<file path="src/rtl/btb_ctrl.sv">
// btb_ctrl: BTB write-port arbiter, flush sweeper and saturating statistics counters
module btb_ctrl #(
  parameter int ENTRIES = 512,
  parameter int IDX_W   = 9,
  parameter int ENTRY_W = 25,
  parameter int CNT_W   = 16
) (
  input  logic               clk,
  input  logic               rst,
  input  logic               flush_req,
  input  logic               upd_we,
  input  logic [IDX_W-1:0]   upd_idx,
  input  logic [ENTRY_W-1:0] upd_data,
  output logic               btb_we,
  output logic [IDX_W-1:0]   btb_wr_idx,
  output logic [ENTRY_W-1:0] btb_wr_data,
  output logic               btb_en,
  output logic               busy,
  output logic               flush_done,
  input  logic               inc_br_cnt,
  input  logic               inc_hit_cnt,
  input  logic               inc_mispr_cnt,
  input  logic [1:0]         stat_sel,
  input  logic               stat_clr,
  output logic [CNT_W-1:0]   stat_val
);
  typedef enum logic [1:0] {SWEEP, DONE, IDLE} state_t;
  state_t state_q, state_d;
  logic [IDX_W-1:0] ptr_q, ptr_d;
  logic [CNT_W-1:0] br_q, hit_q, mis_q, br_d, hit_d, mis_d;
  logic sweep_wr, last;
  function automatic logic [CNT_W-1:0] bump(input logic [CNT_W-1:0] c, input logic inc, input logic en, input logic clr);
    return clr ? '0 : (inc && en && !(&c)) ? c + CNT_W'(1) : c;
  endfunction
  assign sweep_wr = state_q == SWEEP && !upd_we;
  assign last     = ptr_q == IDX_W'(ENTRIES - 1);
  assign btb_en     = state_q == IDLE;
  assign busy       = state_q == SWEEP;
  assign flush_done = state_q == DONE;
  always_comb begin
    state_d = flush_req ? SWEEP : state_q == SWEEP ? ((sweep_wr && last) ? DONE : SWEEP) : IDLE;
    ptr_d   = flush_req ? '0 : sweep_wr ? (last ? '0 : ptr_q + IDX_W'(1)) : ptr_q;
    br_d    = bump(br_q, inc_br_cnt, btb_en, stat_clr);
    hit_d   = bump(hit_q, inc_hit_cnt, btb_en, stat_clr);
    mis_d   = bump(mis_q, inc_mispr_cnt, btb_en, stat_clr);
  end
  always_comb begin
    btb_we      = !rst && (state_q == SWEEP || upd_we);
    btb_wr_idx  = sweep_wr ? ptr_q : upd_idx;
    btb_wr_data = sweep_wr ? '0 : upd_data;
    stat_val    = rst ? '0 : stat_sel == 2'd0 ? br_q : stat_sel == 2'd1 ? hit_q : stat_sel == 2'd2 ? mis_q : '0;
  end
  always_ff @(posedge clk or posedge rst) begin
    if (rst) begin
      state_q <= SWEEP;
      ptr_q   <= '0;
      br_q    <= '0;
      hit_q   <= '0;
      mis_q   <= '0;
    end else begin
      state_q <= state_d;
      ptr_q   <= ptr_d;
      br_q    <= br_d;
      hit_q   <= hit_d;
      mis_q   <= mis_d;
    end
  end
endmodule

</file>
<file path="config.mk">
export PLATFORM = asap7
export DESIGN_NAME = btb_ctrl
export DESIGN_NICKNAME = d
export VERILOG_FILES = /design/src/rtl/btb_ctrl.sv
export SDC_FILE = /design/constraint.sdc
export NUM_CORES = 1
export LEC_CHECK = 0
export BUFFER_PORTS_ARGS = -buffer_cell BUFx2_ASAP7_75t_R
export CAP_MARGIN = 10
export CORE_UTILIZATION = 55
export CORNER = TC
export DETAILED_ROUTE_END_ITERATION = 7
export GPL_ROUTABILITY_DRIVEN = 0
export GPL_TIMING_DRIVEN = 0
export HOLD_SLACK_MARGIN = 6.0
export PLACE_DENSITY = 0.81
export SLEW_MARGIN = 10
export SYNTH_ARGS = -nofsm -noshare
export SYNTH_HDL_FRONTEND = slang
export SYNTH_SLANG_ARGS = --single-unit
</file>
<file path="constraint.sdc">
# times in ps, capacitances in fF
create_clock -name clk -period 370 [get_ports clk]
set_input_delay 55.5 -clock clk [delete_from_list [all_inputs] [get_ports clk]]
set_output_delay 55.5 -clock clk [all_outputs]
set_load 5 [all_outputs]
</file>
==> impl_metrics.csv, run 1 <==
group,metric,value,unit
setup_path,cp_slowest_cell,"BUFx2",
timing,worst_pin_slew,200,ps
timing,layout_setup_ws,12.5,ps
cells_and_area,nNetsFinal,641,
setup_path,max_stage_delay,59,ps
setup_path,path_delay_family,"buffers and inverters",
placement,pre_cts_ws,-12.8,ps
timing,finClkSkew,5.66,ps
cells_and_area,multi_input_area,33.1,um2
yosys,ys_ff_latch,59,
floorplanning,initial_utilization,0.571,
setup_path,worstPathArrival,302,ps
clock_network,clockRootBuffer,"BUFx2",
timing,fin_crit,358,ps
cells_and_area,drive_gt1_frac,0.449,
floorplanning,fp.dieH,12.3,um
floorplanning,num_rows,37,
global_route,grt_pass1_vias,4283,
setup_path,cp_common_cell,"BUFx2",
yosys,synth.avg_cell_area,0.135,um2
global_route,grt-busiest-layer,"M2",
clock_network,cts.sinks,59,
routing,drt_pass1_iterations,4,
setup_path,crit_type,"primary input to output port",
routing,wl_per_cell,1.77,um
clock_network,clock_latency,62,ps
timing,hold_slack,19.9,ps
setup_path,end_kind,"output port",
routing,postRouteAntennaNets,0,
routing,drtIter0Drc,108,
placement,port_buffers,95,
timing,clock.fmax,2800,MHz
clock_network,htree_levels,3,
clock_network,path_clk_slew,31,ps
power,p_leak,56.0,nW
routing,wirelength,1.20,mm
placement,placed_cells,659,
clock_network,cts_buffers,9,
floorplanning,die_w,12.3,um
hold_path,min_path_type,"primary input to flop",
timing,hold_viol_final,0,
global_route,gr-total-overflow,0,
power,powerDensity,4330,nW/um2
global_route,grt_use_total,0.0975,
global_route,m4_usage,0.0346,
global_route,use_m3,0.199,
placement,hpwlAfterDp,940,um
setup_path,cp-start-kind,"primary input",
yosys,synthCells,432,
setup_path,cp.required,315,ps
timing,rsz0062_at_grt,"no",
routing,route.detailed.drc,0,
global_route,grt_pass1_wl,1.94,mm
clock_network,cts_buffer_depth,2,
setup_path,critPathBufInv,4,
cells_and_area,seqCellArea,22.4,um2
timing,tns,0,ps
yosys,yosysUniqueCellTypes,29,
global_route,grt_max_degree,69,
timing,slew-limit-headroom,0.376,
timing,fin_crit_sh,0.966,
status,status,"finished clean",
global_route,grt_use_m2,0.210,
setup_path,worstPathMaxFanout,10,
cells_and_area,layout_common_cells,"BUFx2 (123), AND2x2 (86), DFFASRHQNx1 (59), TIEHIx1 (59), INVx1 (34)",
yosys,synth_warnings,1,
yosys,seq_area_frac_synth,0.382,
cells_and_area,stdcell_count,675,
timing,finalMaxSlewViolations,0,
routing,vias,4545,
cells_and_area,layout_commonest_cell,"BUFx2",
floorplanning,coreArea,102,um2
floorplanning,ios,98,
cells_and_area,syn2layout_area_growth,23.2,%
clock_network,cts_tree,"built",
floorplanning,design.die.area,152,um2
cells_and_area,antenna_cells,0,
routing,viasPerCell,6.73,
yosys,synthesis.area,58.5,um2
timing,setup_violations,0,
power,peakVddDrop,2.21,mV
cells_and_area,fillers,553,
flow_run,max_cap_violations,0,
setup_path,path_cells,"BUFx2 > INVx1 > NAND2x1 > BUFx2 > OAI22x1 > AND2x2 > BUFx2",
## registers in the layout (all words and copies together) (netlist names)
| register | cells |
|---|---|
| br_q | 16 |
| hit_q | 16 |
| mis_q | 16 |
| ptr_q | 9 |
| state_q | 2 |
## cell usage after synthesis, drive strengths merged
| cell type | number | area (um2) |
|---|---|---|
| AND2 | 87 | 7.67 |
| AND3 | 22 | 1.94 |
| AND4 | 8 | 0.816 |
| AND5 | 2 | 0.233 |
| AO21 | 28 | 2.45 |
| AOI21 | 5 | 0.583 |
| AOI211 | 1 | 0.175 |
| AOI221 | 1 | 0.204 |
| BUF | 22 | 1.68 |
| DFFASRHQN | 59 | 22.4 |
| INV | 34 | 1.49 |
| NAND2 | 6 | 0.525 |
| NOR2 | 25 | 2.19 |
| NOR3 | 5 | 0.802 |
| OA21 | 6 | 0.612 |
| OA211 | 5 | 0.583 |
| OAI21 | 12 | 1.40 |
| OAI22 | 17 | 2.48 |
| OR2 | 8 | 0.700 |
| OR3 | 17 | 1.49 |
| OR4 | 22 | 2.25 |
| OR5 | 10 | 1.17 |
| TIEHI | 1 | 0.0437 |
| XNOR2 | 20 | 3.21 |
| XOR2 | 9 | 1.44 |
## per-stage QoR
step	total power, mW	cell area, um2	util
3_3_place_gp	0.177	70.1	0.684
6_report	0.312	72.0	0.703
3_5_place_dp	0.178	70.1	0.684
2_1_floorplan	0.157	61.0	-
4_1_cts	0.314	72.0	0.703
5_1_grt	0.324	72.0	0.703
## kinds of logic (layout without fill, tap and decap cells)
| group | count (synthesis) | count (layout) | synth area share |
|---|---|---|---|
| simple gates | 212 | 212 | 0.338 |
| xor+xnor | 29 | 29 | 0.0795 |
| compound gates | 75 | 75 | 0.145 |
| buf+inv | 56 | 167 | 0.0541 |
| other cells | 1 | 59 | 0.000748 |
| flops | 59 | 59 | 0.382 |
## path summary, 6_finish.rpt
check | cells after the start | to | slack (ps) | from
max in group asynchronous | 3 | ptr_q[4] | 238 | rst
worst min register to register | 1 | hit_q[15] | 63 | hit_q[15]
worst min-delay path | 3 | hit_q[12] | 20 | stat_clr
min in group asynchronous | 3 | hit_q[3] | 74 | rst
worst max register to register | 5 | hit_q[10] | 28 | hit_q[2]
worst max-delay path | 7 | stat_val[14] | 12 | stat_sel[1]
## routing by layer
layer,up-vias,wire [um]
M1,1752,-
M2,2368,381
M3,333,588
M4,92,142
M5,0,83
M6,0,0
M7,-,0
## cell type report
class / count / area share
tie: 59 / 0.0358
inverter: 34 / 0.0206
multi-input combinational: 316 / 0.459
timing repair buffer: 97 / 0.0984
buffer: 21 / 0.0237
tap: 74 / 0.0300
sequential: 59 / 0.311
clock buffer: 15 / 0.0221
## worst register-to-register path, delay by kind of cell (launching register included)
kind | cells | stage delay, ps
AND/OR/NAND/NOR | 4 | 205
flip-flops | 1 | 84
XOR/XNOR | 1 | 38
## report_power, final
group | switching [mW] | total, mW | internal [mW]
Sequential | 0.00128 | 0.103 | 0.102
Combinational | 0.0428 | 0.0714 | 0.0285
Clock | 0.0655 | 0.138 | 0.0722
## timing repair
action                                 4_1_cts  5_1_grt
setup endpoints to repair                   43        6
endpoints found under the hold margin        2        0
hold buffers                                 1        0
setup buffers                                1        0
pin swaps                                    0        0
gates resized for setup                      6        1
Power figures use the tool's default switching activity.
==> run 2, diff against run 1 <==
--- a/config.mk
+++ b/config.mk
@@ -14,6 +14,7 @@
 export GPL_TIMING_DRIVEN = 0
 export HOLD_SLACK_MARGIN = 6.0
 export PLACE_DENSITY = 0.81
+export SETUP_SLACK_MARGIN = 30.0
 export SLEW_MARGIN = 10
 export SYNTH_ARGS = -nofsm -noshare
 export SYNTH_HDL_FRONTEND = slang
==> run 2 against run 1 <==
Non-clock buffer count up 17. Count of clock-buffer cells in the layout unchanged. Maximum frequency up 5.2%. Global-route usage up 0.094 points. Critical endpoint is now btb_wr_idx[6]. Largest cell class unchanged.
==> impl_metrics.csv, run 2 (synthesis results as in run 1) <==
group,metric,value,unit
status,status,"finished clean",
timing,clock.fmax,2940,MHz
clock_network,clockRootBuffer,"BUFx2",
clock_network,cts.sinks,59,
timing,layout_setup_ws,30.3,ps
floorplanning,die_w,12.3,um
clock_network,path_clk_slew,31,ps
global_route,grt_max_degree,69,
cells_and_area,antenna_cells,0,
placement,placed_cells,659,
power,internal_power,206,uW
setup_path,max_stage_delay,66,ps
routing,postRouteAntennaNets,0,
clock_network,clock_latency,62,ps
clock_network,htree_levels,3,
global_route,grt_pass1_wl,1.96,mm
floorplanning,design.die.area,152,um2
setup_path,path_delay_family,"buffers and inverters",
cells_and_area,layout_common_cells,"BUFx2 (110), AND2x2 (86), DFFASRHQNx1 (59), TIEHIx1 (59), INVx1 (34)",
timing,finClkSkew,5.35,ps
routing,vias,4624,
placement,hpwlAfterDp,940,um
timing,finalMaxSlewViolations,0,
global_route,grt_use_total,0.0985,
power,p_leak,60.4,nW
timing,slew-limit-headroom,0.476,
timing,hold_slack,19.4,ps
cells_and_area,multi_input_area,33.3,um2
global_route,gr-total-overflow,0,
setup_path,worstPathMaxFanout,7,
cells_and_area,fin_area,74.3,um2
floorplanning,num_rows,37,
cells_and_area,stdcell_count,692,
floorplanning,ios,98,
setup_path,cp.required,315,ps
placement,pre_cts_ws,-12.8,ps
clock_network,cts_tree,"built",
power,total_power,317,uW
cells_and_area,syn2layout_area_growth,27.1,%
clock_network,cts_buffer_depth,2,
setup_path,crit_type,"flop to output port",
placement,place_area,70.1,um2
cells_and_area,top_regs,"br_q: 16 flops, hit_q: 16 flops, mis_q: 16 flops",
power,p_sw_frac,0.352,
cells_and_area,layout_commonest_cell,"BUFx2",
global_route,grt_pass1_vias,4315,
flow_run,max_cap_violations,0,
routing,viasPerCell,6.68,
routing,drt_pass1_iterations,4,
floorplanning,coreArea,102,um2
cells_and_area,seqCellArea,22.4,um2
power,power_frac_comb,0.238,
timing,worst_pin_slew,168,ps
placement,port_buffers,95,
setup_path,cp-start-kind,"flop",
routing,drtIter0Drc,91,
power,p_sw,112,uW
setup_path,worstPathArrival,284,ps
power,powerDensity,4270,nW/um2
floorplanning,fp.dieH,12.3,um
floorplanning,initial_utilization,0.571,
power,p_clk_frac,0.436,
cells_and_area,final_util,0.725,
timing,fin_crit,340,ps
timing,tns,0,ps
routing,route.detailed.drc,0,
setup_path,path_cells,"BUFx6f > NAND2x2 > OR2x2 > BUFx6f > BUFx12f > NOR2x1 > AO21x1 > BUFx3",
timing,rsz0062_at_grt,"yes",
cells_and_area,drive_gt1_frac,0.472,
setup_path,critPathBufInv,4,
timing,fin_crit_sh,0.918,
power,seqPwrFrac,0.326,
cells_and_area,fillers,535,
routing,wl_per_cell,1.78,um
power,peakVddDrop,2.22,mV
hold_path,min_path_type,"primary input to flop",
clock_network,cts_buffers,9,
routing,wirelength,1.23,mm
cells_and_area,nNetsFinal,658,
setup_path,cp_common_cell,"BUFx6f",
timing,hold_viol_final,0,
timing,setup_violations,0,
setup_path,cp_slowest_cell,"DFFASRHQNx1",
setup_path,end_kind,"output port",
run 2: cell types whose count changed in the layout (fill, tap and decap cells not counted), sizes merged:
cell | before | now
BUF | 133 | 150
run 2: worst paths after layout:
| kind | to | slack [ps] | start | cells past startpoint |
|---|---|---|---|---|
| max | btb_wr_idx[6] | 30 | state_q[1] | 8 |
| min | hit_q[12] | 19 | stat_clr | 3 |
| max reg2reg | hit_q[10] | 34 | hit_q[4] | 5 |
| min reg2reg | hit_q[15] | 64 | hit_q[15] | 1 |
| max in group asynchronous | ptr_q[8] | 246 | rst | 3 |
| min in group asynchronous | hit_q[1] | 67 | rst | 3 |
run 2: final cells by class:
class / instances / share of cell area
clock buffers: 15 / 0.0214
multi-input cells: 316 / 0.448
tie cells: 59 / 0.0347
inverters: 34 / 0.0200
flip-flops and latches: 59 / 0.301
plain buffers: 22 / 0.0283
repair buffers: 113 / 0.118
well taps: 74 / 0.0290
run 2: power by group through the flow:
stage	Combinational (mW)	Sequential (mW)	Clock, mW
CTS	0.0738	0.103	0.139
detailed placement	0.0710	0.107	0
global route	0.0787	0.104	0.146
finish	0.0754	0.103	0.139
global placement	0.0705	0.107	0
floorplan	0.0504	0.107	0
run 2: worst reg2reg max path: stages (launching register included):
cell         delay (ps)
DFFASRHQNx1          79
OR5x1                65
OR5x1                70
OR4x1                52
XOR2x2               38
AND2x4               18
run 2: layer usage:
layer	routed length, um	vias to the layer above	track usage
M7	0	-	0
M6	0	0	0
M5	80	0	0.0346
M4	143	88	0.0346
M3	607	339	0.201
M2	400	2411	0.212
M1	-	1786	-
run 2: what timing repair did:
action,in CTS,in global routing
hold buffers,1,0
setup endpoints to repair,46,46
gates resized for setup,24,12
cloned,1,0
pin swaps,1,1
setup buffers,6,10
hold endpoints to repair,2,0
==> run 3, diff against run 2 <==
==> config.mk (replaced) <==
export PLATFORM = asap7
export DESIGN_NAME = btb_ctrl
export DESIGN_NICKNAME = d
export VERILOG_FILES = /design/src/rtl/btb_ctrl.sv
export SDC_FILE = /design/constraint.sdc
export NUM_CORES = 1
export LEC_CHECK = 0
export BUFFER_PORTS_ARGS = -buffer_cell BUFx3_ASAP7_75t_R
export CAP_MARGIN = 10
export CELL_PAD_IN_SITES_DETAIL_PLACEMENT = 2
export CELL_PAD_IN_SITES_GLOBAL_PLACEMENT = 2
export CORE_UTILIZATION = 36
export CORNER = TC
export DETAILED_ROUTE_END_ITERATION = 7
export GPL_ROUTABILITY_DRIVEN = 0
export GPL_TIMING_DRIVEN = 0
export HOLD_SLACK_MARGIN = 12.0
export PLACE_DENSITY_LB_ADDON = 0.1
export SETUP_SLACK_MARGIN = 30.0
export SLEW_MARGIN = 10
export SYNTH_ARGS = -nofsm -noshare
export SYNTH_HDL_FRONTEND = slang
export SYNTH_SLANG_ARGS = --single-unit
==> run 3 against run 2 <==
Largest power group unchanged. Global-route usage shrank 1.1 points. Critical endpoint unchanged. Non-clock buffer count shrank 1. Cell count grew 2.5%. Routed wire length grew 24%. Combinational power grew 9.7%. Total power grew 11%.
==> impl_metrics.csv, run 3 (synthesis results as in run 1) <==
group,metric,value,unit
power,p_leak,64.6,nW
power,peakVddDrop,1.66,mV
timing,slew-limit-headroom,0.710,
global_route,grt_max_degree,30,
cells_and_area,antenna_cells,0,
setup_path,cp.depth,8,
floorplanning,die_w,14.7,um
routing,viasPerCell,6.60,
cells_and_area,top_regs,"br_q: 16 flops, hit_q: 16 flops, mis_q: 16 flops",
placement,place_area,72.5,um2
routing,wirelength,1.53,mm
setup_path,critPathBufInv,4,
clock_network,cts_buffer_depth,2,
floorplanning,initial_utilization,0.371,
timing,fin_crit_sh,0.912,
timing,hold_viol_final,0,
clock_network,cts_buffers,9,
setup_path,worstPathArrival,282,ps
cells_and_area,drive_gt1_frac,0.467,
flow_run,max_cap_violations,0,
hold_path,min_path_type,"primary input to flop",
timing,tns,0,ps
cells_and_area,fin_area,76.5,um2
placement,placed_cells,679,
cells_and_area,stdcell_count,709,
setup_path,reg2reg_depth,5,
setup_path,cp_common_cell,"BUFx6f",
setup_path,cp-start-kind,"flop",
timing,finalMaxSlewViolations,0,
setup_path,crit_type,"flop to output port",
timing,worst_pin_slew,92.8,ps
routing,wl_per_cell,2.16,um
setup_path,worstPathMaxFanout,8,
global_route,grt_pass1_vias,4647,
setup_path,end_kind,"output port",
setup_path,cp_slowest_cell,"DFFASRHQNx1",
clock_network,cts.sinks,59,
cells_and_area,nNetsFinal,657,
cells_and_area,layout_common_cells,"BUFx3 (112), AND2x2 (86), DFFASRHQNx1 (59), TIEHIx1 (59), INVx1 (34)",
cells_and_area,final_util,0.485,
floorplanning,design.die.area,217,um2
routing,postRouteAntennaNets,0,
routing,vias,4682,
timing,fin_crit,337,ps
clock_network,cts_tree,"built",
hold_path,hold_depth,3,
global_route,gr-total-overflow,0,
floorplanning,fp.dieH,14.7,um
floorplanning,coreArea,158,um2
cells_and_area,fillers,1082,
global_route,grt_pass1_wl,2.38,mm
floorplanning,ios,98,
floorplanning,num_rows,46,
clock_network,path_clk_slew,20,ps
clock_network,htree_levels,3,
timing,rsz0062_at_grt,"yes",
global_route,grt_use_total,0.0876,
placement,port_buffers,95,
cells_and_area,layout_commonest_cell,"BUFx3",
routing,drtIter0Drc,100,
setup_path,max_stage_delay,62,ps
routing,route.detailed.drc,0,
timing,clock.fmax,2960,MHz
placement,hpwlAfterDp,1.19,mm
setup_path,path_delay_family,"buffers and inverters",
status,status,"finished clean",
timing,setup_violations,0,
timing,finClkSkew,3.99,ps
setup_path,cp.required,315,ps
cells_and_area,syn2layout_area_growth,30.7,%
routing,drt_pass1_iterations,3,
setup_path,path_cells,"BUFx6f > NAND2x2 > OR2x2 > BUFx6f > BUFx12f > NOR2x1 > AO21x1 > BUFx3",
power,powerDensity,4600,nW/um2
clock_network,clock_latency,63,ps
clock_network,clockRootBuffer,"BUFx4",
run 3: cell type report:
type,instances,area (um2),share of cell area
well taps,92,2.68,0.0351
flip-flops and latches,59,22.4,0.293
tie cells,59,2.58,0.0338
inverters,34,1.49,0.0195
plain buffers,22,2.08,0.0273
multi-input cells,316,33.1,0.433
repair buffers,112,10.2,0.134
clock buffers,15,1.92,0.0252
run 3: worst reg2reg max path, delay by kind of cell (launching register included):
family,cells,stage delay (ps)
XOR/XNOR,1,38
flip-flops,1,70
AND/OR/NAND/NOR,4,204
run 3: path summary, 6_finish.rpt:
path | end | slack [ps] | from
worst max-delay path | btb_wr_idx[6] | 33 | state_q[1]
worst min-delay path | ptr_q[5] | 20 | flush_req
worst max register to register | hit_q[10] | 39 | hit_q[3]
worst min register to register | hit_q[15] | 66 | hit_q[15]
max in group asynchronous | ptr_q[6] | 237 | rst
min in group asynchronous | hit_q[2] | 48 | rst
run 3: report_power, final:
group / switching (mW) / total (mW) / internal (mW)
clock network: 0.0697 / 0.165 / 0.0955
logic: 0.0451 / 0.0827 / 0.0376
registers: 0.00138 / 0.104 / 0.102
run 3: what timing repair did:
action                                  in CTS  in global routing
pin swaps                                    1                  1
gates cloned                                 1                  0
gates resized for setup                     14                  6
hold endpoints to repair                     2                  0
endpoints found under the setup margin      45                 46
hold buffers                                 1                  0
setup buffers                                9                  4
run 3: per-stage QoR:
step / power, mW / hold WS [ps] / setup slack (ps)
after CTS: 0.354 / 17.4 / 27.6
after global routing: 0.364 / 16.6 / 18.5
after floorplan: 0.157 / 52.4 / 53.0
after global placement: 0.184 / 65.9 / -14.7
final: 0.352 / 20.0 / 32.7
after detailed placement: 0.187 / 66.3 / 16.1
run 3: layer usage:
metal	vias up	global-route usage	wire (um)	share of wire
M1	1784	-	-	-
M2	2570	0.192	577	0.38
M3	232	0.178	754	0.49
M4	96	0.0226	106	0.069
M5	0	0.0344	94	0.061
M6	0	0	0	0
M7	-	0	0	0
